==> src/rtl/shift_pkg.sv <==
// Shared constants for the LED shift-chain step-enable generator.
package shift_pkg;

    localparam int   N_BITS     = 16;
    localparam int   FAST_DIV   = 4;
    localparam int   SLOW_DIV   = 16;
    localparam int   DEB_CYCLES = 4;

    localparam logic RATE_FAST  = 1'b1;
    localparam logic RATE_SLOW  = 1'b0;

    // Width of a counter that must hold values 0..n-1 (never narrower than 1 bit)
    function automatic int cnt_w(input int n);
        return (n <= 2) ? 1 : $clog2(n);
    endfunction

endpackage

==> src/rtl/sync_debounce.sv <==
// Two-flop synchroniser for the asynchronous rate select, followed by a
// debounce counter that only accepts a new level after DEB_CYCLES
// consecutive mismatching samples. o_chg_now is the combinational
// "rate_q changes on this edge" term so the prescaler can restart on the
// same edge the registered rate_chg pulse is set.
module sync_debounce #(
    parameter int   DEB_CYCLES = shift_pkg::DEB_CYCLES,
    parameter logic RST_RATE   = shift_pkg::RATE_FAST
) (
    input  logic clk,
    input  logic rst,
    input  logic rate_in,
    output logic rate_q,
    output logic rate_chg,
    output logic o_chg_now
);
    import shift_pkg::*;

    localparam int DW = cnt_w(DEB_CYCLES);

    logic          r_s1;
    logic          r_s2;
    logic          r_rate_q;
    logic          r_rate_chg;
    logic [DW-1:0] r_cnt;
    logic          w_mismatch;
    logic          w_last;

    // Accept the new level when the run of mismatches reaches DEB_CYCLES
    always_comb begin
        w_mismatch = (r_s2 != r_rate_q);
        w_last     = (r_cnt == DW'(DEB_CYCLES - 1));
        o_chg_now  = w_mismatch && w_last;
    end

    // Metastability guard: rate_in -> s1 -> s2
    always_ff @(posedge clk or posedge rst) begin
        if (rst) begin
            r_s1 <= RST_RATE;
            r_s2 <= RST_RATE;
        end else begin
            r_s1 <= rate_in;
            r_s2 <= r_s1;
        end
    end

    // Debounce: any matching sample throws away the partial run
    always_ff @(posedge clk or posedge rst) begin
        if (rst) begin
            r_cnt      <= '0;
            r_rate_q   <= RST_RATE;
            r_rate_chg <= 1'b0;
        end else begin
            r_rate_chg <= 1'b0;
            if (!w_mismatch) begin
                r_cnt <= '0;
            end else if (w_last) begin
                r_rate_q   <= r_s2;
                r_cnt      <= '0;
                r_rate_chg <= 1'b1;
            end else begin
                r_cnt <= r_cnt + DW'(1);
            end
        end
    end

    assign rate_q   = r_rate_q;
    assign rate_chg = r_rate_chg;

endmodule

==> src/rtl/shift_tick_gen.sv <==
// Step-enable generator for the LED shift chain: debounced rate select
// plus a prescaler producing a one-cycle tick every FAST_DIV or SLOW_DIV
// cycles. Optional feature macro: SHIFT_TICK_HOLD_EN adds a hold input
// that freezes the prescaler without stopping the debouncer.
module shift_tick_gen #(
    parameter int   FAST_DIV   = shift_pkg::FAST_DIV,
    parameter int   SLOW_DIV   = shift_pkg::SLOW_DIV,
    parameter int   DEB_CYCLES = shift_pkg::DEB_CYCLES,
    parameter logic RST_RATE   = shift_pkg::RATE_FAST
) (
    input  logic clk,
    input  logic rst,
    input  logic rate_in,
`ifdef SHIFT_TICK_HOLD_EN
    input  logic hold,
`endif
    output logic tick,
    output logic rate_q,
    output logic rate_chg
);
    import shift_pkg::*;

    localparam int CW = cnt_w(SLOW_DIV);

    logic          w_rate_q;
    logic          w_chg_now;
    logic          w_hold;
    logic [CW-1:0] w_div_m1;
    logic [CW-1:0] r_cnt;
    logic          r_tick;

    sync_debounce #(
        .DEB_CYCLES (DEB_CYCLES),
        .RST_RATE   (RST_RATE)
    ) u_sync_debounce (
        .clk       (clk),
        .rst       (rst),
        .rate_in   (rate_in),
        .rate_q    (w_rate_q),
        .rate_chg  (rate_chg),
        .o_chg_now (w_chg_now)
    );

`ifdef SHIFT_TICK_HOLD_EN
    assign w_hold = hold;
`else
    assign w_hold = 1'b0;
`endif

    // Terminal count for the rate currently in effect
    always_comb begin
        w_div_m1 = (w_rate_q == RATE_FAST) ? CW'(FAST_DIV - 1) : CW'(SLOW_DIV - 1);
    end

    // Prescaler: a rate switch restarts the period (and beats a coincident
    // wrap), so the count is always below the new divisor; hold only
    // freezes the count and masks tick
    always_ff @(posedge clk or posedge rst) begin
        if (rst) begin
            r_cnt  <= '0;
            r_tick <= 1'b0;
        end else if (w_chg_now) begin
            r_cnt  <= '0;
            r_tick <= 1'b0;
        end else if (w_hold) begin
            r_tick <= 1'b0;
        end else if (r_cnt == w_div_m1) begin
            r_cnt  <= '0;
            r_tick <= 1'b1;
        end else begin
            r_cnt  <= r_cnt + CW'(1);
            r_tick <= 1'b0;
        end
    end

    assign tick   = r_tick;
    assign rate_q = w_rate_q;

endmodule

==> config.mk <==
export PLATFORM = asap7
export DESIGN_NAME = shift_tick_gen
export DESIGN_NICKNAME = d
export VERILOG_FILES = /design/src/rtl/shift_pkg.sv /design/src/rtl/sync_debounce.sv /design/src/rtl/shift_tick_gen.sv
export SDC_FILE = /design/constraint.sdc
export NUM_CORES = 1
export LEC_CHECK = 0
export BUFFER_PORTS_ARGS = -buffer_cell BUFx2_ASAP7_75t_R
export CORE_AREA = 2 2 6.1 6.3
export CORNER = TC
export CTS_CLUSTER_DIAMETER = 40
export DETAILED_ROUTE_END_ITERATION = 10
export DIE_AREA = 0 0 8.1 8.3
export PLACE_DENSITY = 0.58
export SYNTH_ARGS = -nofsm -noshare
export SYNTH_HDL_FRONTEND = slang
export SYNTH_SLANG_ARGS = --single-unit
==> constraint.sdc <==
# times in ps, capacitances in fF
create_clock -name clk -period 450 [get_ports clk]
set_input_delay 45 -clock clk [delete_from_list [all_inputs] [get_ports clk]]
set_output_delay 45 -clock clk [all_outputs]
set_load 3 [all_outputs]
==> impl_metrics.tcl, run 1 <==
set metrics [dict create \
    slew-limit-headroom_pct 68.5 \
    portBuffers 5 \
    status "finished, final reports clean" \
    ys_ff_latch 11 \
    hp-start "rate_in" \
    cp.required_ps 405 \
    hold_viol_final 0 \
    dieArea_um2 67.2 \
    drtIter0Drc 13 \
    worstPathMaxFanout 4 \
    ys_seq_area_share_pct 61.1 \
    cts_tree "done" \
    fmax_mhz 4640 \
    hold_path.class "in2reg" \
    cts.clk_slew.worst_paths_ps 22 \
    grt_pass1_vias 357 \
    layout.cells.non_filler 90 \
    clock-sinks 11 \
    setup_viol 0 \
    coreArea_um2 16.2 \
    reg2reg_from "u_sync_debounce.rate_q" \
    multi_input_area_um2 2.26 \
    drtAntennaViolNets 0 \
    gr-total-overflow 0 \
    syn_avg_cell_area_um2 0.166 \
    num_rows 15 \
    finalNetCount 64 \
    drt_wl_total_um 96 \
    maxCapViolCount 0 \
    finalMaxSlewViolations 0 \
    grtUsageTotal_pct 2.03 \
    areaGrowthSynthToFinish_pct 28.9 \
    fin_setup_tns_ps 0 \
    hold_buffers 0 \
    cts_setup_buffers 0 \
    p_leak_nw 4.82 \
    worstSetupStartpoint "u_sync_debounce.rate_q" \
    synth_area_um2 6.82 \
    tightestPinTransition_ps 101 \
    dp_cells 86 \
    drc 0 \
    grt_pass1_wl_um 161 \
    fin_crit_ps 215 \
    path_class "reg2out" \
    pin_count 6 \
    post_drt_wl_per_cell_um 1.07 \
    finish.instance_area_um2 8.79 \
    grt_max_degree 12 \
    rsz0062_at_grt "no" \
    diodes 0 \
    cts-htree-levels 1 \
    drive_gt1_share_pct 35.0 \
    cts_resized 0 \
    startpoint_type "flop" \
    drt-pass1-iter-count 2 \
    viasPerCell 4.40 \
    die_w_um 8.10 \
    final.setup_skew_ps 2.97 \
    setup.worst_path.end_class "output port" \
    post_dp_cell_area_um2 8.50 \
    gp_congestion 0.521 \
    ys_types 13 \
    cts_root_buffer "BUFx2" \
    hpwl_um 73.6 \
    cts_buffer_depth 2 \
    clock_latency_ps 40 \
    fp.dieH_um 8.30 \
    seq_area_um2 4.17 \
    cts_buffers 3 \
    power_mw 0.115 \
    ir_worst_vdd_v 0.00282 \
    r2r_slack_ps 266 \
    fillers 89 \
    fin_crit_sh_pct 47.8 \
    cp.arrival_ps 170 \
    ys_warn_count 1 \
    start_util_pct 42.2 \
    via_count 396 \
    p_per_area_mw_per_mm2 13100 \
    syn-instance-count 41 \
]
==> worst paths after layout <==
check | end | cells after the start
max | rate_q | 2
min | u_sync_debounce.r_s1 | 1
max reg2reg | tick | 3
min reg2reg | u_sync_debounce.r_s2 | 1
max in group asynchronous | u_sync_debounce.r_s2 | 2
min in group asynchronous | u_sync_debounce.r_cnt[1] | 2
==> power by group <==
part	internal [mW]	total [mW]	leakage [nW]	switching, mW
clock network	0.00900	0.0186	0.273	0.00964
registers	0.0403	0.0502	1.86	0.00986
logic	0.0262	0.0464	2.68	0.0202
==> metal layers <==
layer,wire length (um),global-route usage [%],part of all wire [%]
M4,9,1.50,9.4
M3,47,3.71,49
M7,0,0,0
M5,4,1.37,4.2
M2,35,3.51,36
M6,0,0,0
==> metrics by stage <==
step,setup WS (ps),hold WS (ps),utilization [%]
2_1_floorplan,277,34.6,-
3_3_place_gp,273,48.0,52.5
3_5_place_dp,271,48.1,52.5
4_1_cts,235,3.58,54.3
5_1_grt,228,0.0342,54.3
6_report,235,3.08,54.3
==> synth_stat cells <==
library cell | number | area share [%]
NOR2x1 | 3 | 3.8
AND2x2 | 4 | 5.1
AND3x1 | 3 | 3.8
OA21x2 | 3 | 4.5
OA211x2 | 2 | 3.4
NAND2x1 | 1 | 1.3
AOI21x1 | 1 | 1.7
INVx1 | 8 | 5.1
DFFASRHQNx1 | 11 | 61
TIEHIx1 | 1 | 0.64
NAND2x2 | 1 | 2.1
XOR2x1 | 1 | 2.6
XOR2x2 | 2 | 4.7
==> sequential cells by signal (all words and copies together), names as in the netlist <==
signal	cells
u_sync_debounce.rate_chg	1
r_cnt	4
u_sync_debounce.rate_q	1
u_sync_debounce.r_cnt	2
u_sync_debounce.r_s2	1
tick	1
u_sync_debounce.r_s1	1
==> critical path, cell delays in order, from the launching register on <==
cell         delay, ps
DFFASRHQNx1         75
INVx1               25
BUFx2               29
==> layout make-up <==
| type | count | share of cell area [%] |
|---|---|---|
| sequential | 11 | 47.4 |
| tie | 11 | 5.47 |
| tap | 30 | 9.95 |
| inverter | 8 | 3.98 |
| clock buffer | 4 | 3.32 |
| timing repair buffer | 5 | 4.15 |
| multi-input combinational | 21 | 25.7 |
==> placed cells by master, fill, tap and decap left out <==
cell type,count
AND2x2,4
AND3x1,3
AOI21x1,1
BUFx2,9
DFFASRHQNx1,11
INVx1,8
NAND2x1,1
NAND2x2,1
NOR2x1,3
OA211x2,2
OA21x2,3
TIEHIx1,11
XOR2x1,1
XOR2x2,2
==> kinds of logic (layout without fill, tap and decap cells) <==
group	Yosys count	after routing	share of synthesized area, %
AND/OR/NAND/NOR	12	12	16.2
AO/OA/AOI/OAI	6	6	9.62
buffers and inverters	8	17	5.13
XOR/XNOR	3	3	7.26
other	1	11	0.641
flip-flops	11	11	61.1
No activity file was read; power rests on OpenSTA's default activity.
==> run 2, diff against run 1 <==
--- a/config.mk
+++ b/config.mk
@@ -11,7 +11,7 @@
 export CTS_CLUSTER_DIAMETER = 40
 export DETAILED_ROUTE_END_ITERATION = 10
 export DIE_AREA = 0 0 8.1 8.3
-export PLACE_DENSITY = 0.58
+export PLACE_DENSITY = 0.6
 export SYNTH_ARGS = -nofsm -noshare
 export SYNTH_HDL_FRONTEND = slang
 export SYNTH_SLANG_ARGS = --single-unit
==> constraint.sdc (replaced) <==
# times in ps, capacitances in fF
create_clock -name clk -period 180 [get_ports clk]
set_input_delay 18 -clock clk [delete_from_list [all_inputs] [get_ports clk]]
set_output_delay 18 -clock clk [all_outputs]
set_load 3 [all_outputs]
==> run 2 against run 1 <==
Against the previous run: the flow now finishes with violations (setup timing); combinational power rose to 3.0 times the previous value; largest cell class unchanged; critical endpoint is now tick; cell count increased by 8.9%; sequential share of layout area is 3.7 points lower; worst setup slack lost 240 ps.
==> impl_metrics.tcl, run 2 (synthesis results as in run 1) <==
set metrics [dict create \
    status "complete, but fails checks" \
    violations "setup timing" \
    fillers 85 \
    dp_slack_ps 4.37 \
    areaGrowthSynthToFinish_pct 39.8 \
    hold_path.class "in2async" \
    coreArea_um2 16.2 \
    viasPerCell 4.06 \
    portBuffers 5 \
    setup_ws_ps -2.50 \
    setup.worst_path.end_class "flop" \
    ir_worst_vdd_v 0.00800 \
    dieArea_um2 67.2 \
    post_drt_wl_per_cell_um 1.00 \
    drt-pass1-iter-count 2 \
    fin_crit_ps 182 \
    final.setup_skew_ps 2.55 \
    start_util_pct 42.2 \
    gp_congestion 0.509 \
    worstPathMaxFanout 6 \
    startpoint_type "flop" \
    setup_viol 1 \
    clock-sinks 11 \
    cts.clk_slew.worst_paths_ps 20 \
    via_count 398 \
    fmax_mhz 5480 \
    p_leak_nw 5.72 \
    gr-total-overflow 0 \
    rr_worst_depth 3 \
    largest_register_ffs 4 \
    hpwl_um 75.2 \
    drt_wl_total_um 98 \
    drtIter0Drc 2 \
    finalNetCount 72 \
    num_rows 15 \
    layout_common_cells "BUFx2 (11), DFFASRHQNx1 (11), TIEHIx1 (11), INVx1 (7), BUFx3 (5)" \
    drive_gt1_share_pct 44.1 \
    largest_register "r_cnt" \
    cp.required_ps 202 \
    cts_buffers 3 \
    final_util_pct 58.9 \
    cts_buffer_depth 2 \
    clock_latency_ps 39 \
    seq_area_um2 4.17 \
    grt_pass1_vias 404 \
    path_class "reg2reg" \
    pin_count 6 \
    drtAntennaViolNets 0 \
    fp.dieH_um 8.30 \
    reg.largest.list "r_cnt x4, u_sync_debounce.r_cnt x2" \
    grt_max_degree 8 \
    cts_root_buffer "BUFx2" \
    grtUsageTotal_pct 2.10 \
    power_mw 0.309 \
    drc 0 \
    die_w_um 8.10 \
    finalMaxSlewViolations 0 \
    cp.arrival_ps 204 \
    hold_viol_final 0 \
    grt_pass1_wl_um 171 \
    cts-htree-levels 1 \
    rsz0062_at_grt "yes" \
    cts_setup_buffers 0 \
    tightestPinTransition_ps 69.6 \
    maxCapViolCount 0 \
    fin_crit_sh_pct 101 \
    slew-limit-headroom_pct 78.2 \
    diodes 0 \
    multi_input_area_um2 2.26 \
    p_per_area_mw_per_mm2 32400 \
    cts_tree "done" \
]
[run 2: critical path, cell delays in order (launching register included)]
cell and delay, ps:
DFFASRHQNx1 75, XOR2x1 38, NAND2x2 21, OA211x2 30
[run 2: what timing repair did]
action,CTS,global route
endpoints found under the setup margin,1,6
endpoints found under the hold margin,7,0
gates resized for setup,1,2
hold buffers,3,0
[run 2: through the flow]
stage / hold slack [ps] / cell area, um^2 / cells / TNS [ps]
2_1_floorplan: 7.62 / 7.26 / 51 / 0
3_3_place_gp: 23.6 / 8.94 / 91 / 0
3_5_place_dp: 23.5 / 8.94 / 91 / 0
4_1_cts: 4.69 / 9.46 / 98 / -2.25
5_1_grt: 2.50 / 9.54 / 98 / -18.7
6_report: 4.49 / 9.54 / 98 / -2.50
[run 2: final cells by class]
class	count	share of cell area, %
tie	11	5.05
inverter	8	3.82
multi-input combinational	21	23.7
tap	30	9.17
timing repair buffer	13	11.5
clock buffer	4	3.06
sequential	11	43.7
[run 2: path summary, 6_finish.rpt]
check / start / endpoint / slack (ps)
max reg2reg: u_sync_debounce.rate_q / tick / -2
min: rst / r_cnt[1] / 4
min in group clk: rate_in / u_sync_debounce.r_s1 / 12
max: u_sync_debounce.rate_q / tick / -2
min reg2reg: u_sync_debounce.r_s1 / u_sync_debounce.r_s2 / 47
max in group asynchronous: rst / tick / 115
[run 2: report_power, final]
part	internal, mW	leakage, nW	switching (mW)
clock network	0.0225	0.273	0.0225
logic	0.0829	3.59	0.0577
registers	0.101	1.86	0.0222
total	0.206	5.72	0.102
[run 2: routing by layer]
metal	wire length [um]	share of wire, %	track usage, %
M7	0	0	0
M6	0	0	0
M4	8	8.2	1.50
M5	5	5.1	1.43
M2	39	40	3.66
M3	45	46	3.85
==> run 3, diff against run 2 <==
--- a/config.mk
+++ b/config.mk
@@ -11,7 +11,7 @@
 export CTS_CLUSTER_DIAMETER = 40
 export DETAILED_ROUTE_END_ITERATION = 10
 export DIE_AREA = 0 0 8.1 8.3
-export PLACE_DENSITY = 0.6
+export PLACE_DENSITY = 0.58
 export SYNTH_ARGS = -nofsm -noshare
 export SYNTH_HDL_FRONTEND = slang
 export SYNTH_SLANG_ARGS = --single-unit
==> constraint.sdc (replaced) <==
# times in ps, capacitances in fF
create_clock -name clk -period 190 [get_ports clk]
set_input_delay 19 -clock clk [delete_from_list [all_inputs] [get_ports clk]]
set_output_delay 19 -clock clk [all_outputs]
set_load 3 [all_outputs]
==> run 3 against run 2 <==
Against the previous run: the flow now finishes without violations; non-clock buffer count down 5; via count down 1.8%; global-route usage about the same; total power down 11%; clock power down 4%; clock-buffer cell count unchanged; first-iteration DRC count up 100%; largest power group is now sequential cells; highest routed layer unchanged.
==> impl_metrics.tcl, run 3 (synthesis results as in run 1) <==
set metrics [dict create \
    status "finished, final reports clean" \
    coreArea_um2 16.2 \
    r2r_slack_ps 3 \
    finish.instance_area_um2 9.04 \
    startpoint_type "flop" \
    gr-total-overflow 0 \
    reg2reg_from "u_sync_debounce.rate_q" \
    portBuffers 5 \
    grt_pass1_wl_um 168 \
    grtUsageTotal_pct 2.09 \
    timing.critical_path.to "tick" \
    finalNetCount 67 \
    num_rows 15 \
    post_drt_wl_per_cell_um 1.02 \
    cts_root_buffer "BUFx2" \
    start_util_pct 42.2 \
    slew-limit-headroom_pct 68.7 \
    hold_path.class "in2reg" \
    cts-htree-levels 1 \
    cts_buffers 3 \
    areaGrowthSynthToFinish_pct 32.5 \
    die_w_um 8.10 \
    cts_buffer_depth 2 \
    tightestPinTransition_ps 100 \
    clock-sinks 11 \
    cp.required_ps 213 \
    hp-start "rate_in" \
    power_mw 0.275 \
    fin_crit_ps 187 \
    via_count 391 \
    post_dp_cell_area_um2 8.50 \
    fin_crit_sh_pct 98.2 \
    multi_input_area_um2 2.26 \
    drive_gt1_share_pct 39.7 \
    cts_setup_buffers 0 \
    rsz0062_at_grt "yes" \
    p_leak_nw 5.08 \
    fmax_mhz 5360 \
    cp.arrival_ps 209 \
    fillers 88 \
    layout.cells.non_filler 93 \
    worstSetupStartpoint "u_sync_debounce.rate_q" \
    finalMaxSlewViolations 0 \
    final_util_pct 55.9 \
    dieArea_um2 67.2 \
    maxCapViolCount 0 \
    cts.clk_slew.worst_paths_ps 20 \
    drt-pass1-iter-count 3 \
    seq_area_um2 4.17 \
    fin_setup_tns_ps 0 \
    path_class "reg2reg" \
    largest_register "r_cnt" \
    setup_ws_ps 3.43 \
    diodes 0 \
    grt_pass1_vias 361 \
    setup.worst_path.end_class "flop" \
    setup_viol 0 \
    grt_max_degree 12 \
    ir_worst_vdd_v 0.00711 \
    viasPerCell 4.20 \
    drtAntennaViolNets 0 \
    p_per_area_mw_per_mm2 30400 \
    holdWs_ps 12.2 \
    fp.dieH_um 8.30 \
    drtIter0Drc 4 \
    layout_common_cells "BUFx2 (11), DFFASRHQNx1 (11), TIEHIx1 (11), INVx1 (7), AND2x2 (4)" \
    pin_count 6 \
    drt_wl_total_um 95 \
    gp_congestion 0.521 \
    dp_cells 86 \
    drc 0 \
    hold_viol_final 0 \
    hpwl_um 72.9 \
    worstPathMaxFanout 6 \
    r2r_end "tick" \
    cts_tree "done" \
    final.setup_skew_ps 2.33 \
    dp_slack_ps 11.0 \
    rr_worst_depth 3 \
    clock_latency_ps 40 \
    reg.largest.list "r_cnt x4, u_sync_debounce.r_cnt x2" \
    largest_register_ffs 4 \
]
-- run 3: changes by cell type in the layout (fill, tap and decap cells not counted), sizes merged --
cell  before  now
BUF       17   12
-- run 3: final cells by class --
class,count,share of cell area [%]
repair buffers,8,6.61
tie cells,11,5.32
flip-flops and latches,11,46.1
multi-input cells,21,25.0
inverters,8,4.03
well taps,30,9.68
clock buffers,4,3.23
-- run 3: worst min-delay path by stage --
stage,to,slack (ps),cells past startpoint
detailed placement,u_sync_debounce.r_s1,25,1
global route,u_sync_debounce.r_s1,8,3
CTS,u_sync_debounce.r_s1,11,3
finish,u_sync_debounce.r_s1,12,3
global placement,u_sync_debounce.r_s1,25,1
floorplan,u_sync_debounce.r_s1,9,0
-- run 3: power breakdown --
part / internal [mW] / leakage (nW) / total (mW) / switching, mW
Sequential: 0.0955 / 1.86 / 0.120 / 0.0243
Clock: 0.0213 / 0.273 / 0.0433 / 0.0220
Combinational: 0.0641 / 2.95 / 0.112 / 0.0476
-- run 3: per-layer routing --
layer  part of all wire, %  track usage [%]  wire (um)  up-vias
M3                      48             3.81         46       16
M2                      39             3.93         37      213
M6                       0                0          0        0
M5                     4.2             1.37          4        0
M4                     7.4             1.26          7        7
M1                       -                -          -      155
M7                       0                0          0        -
-- run 3: timing repair --
item	4_1_cts	5_1_grt
hold buffers	3	0
gates resized for setup	0	2
setup endpoints to repair	0	1
endpoints found under the hold margin	9	0
-- run 3: critical path: stages, from the launching register on --
cell	delay (ps)
DFFASRHQNx1	78
XOR2x1	39
NAND2x2	22
OA211x2	30
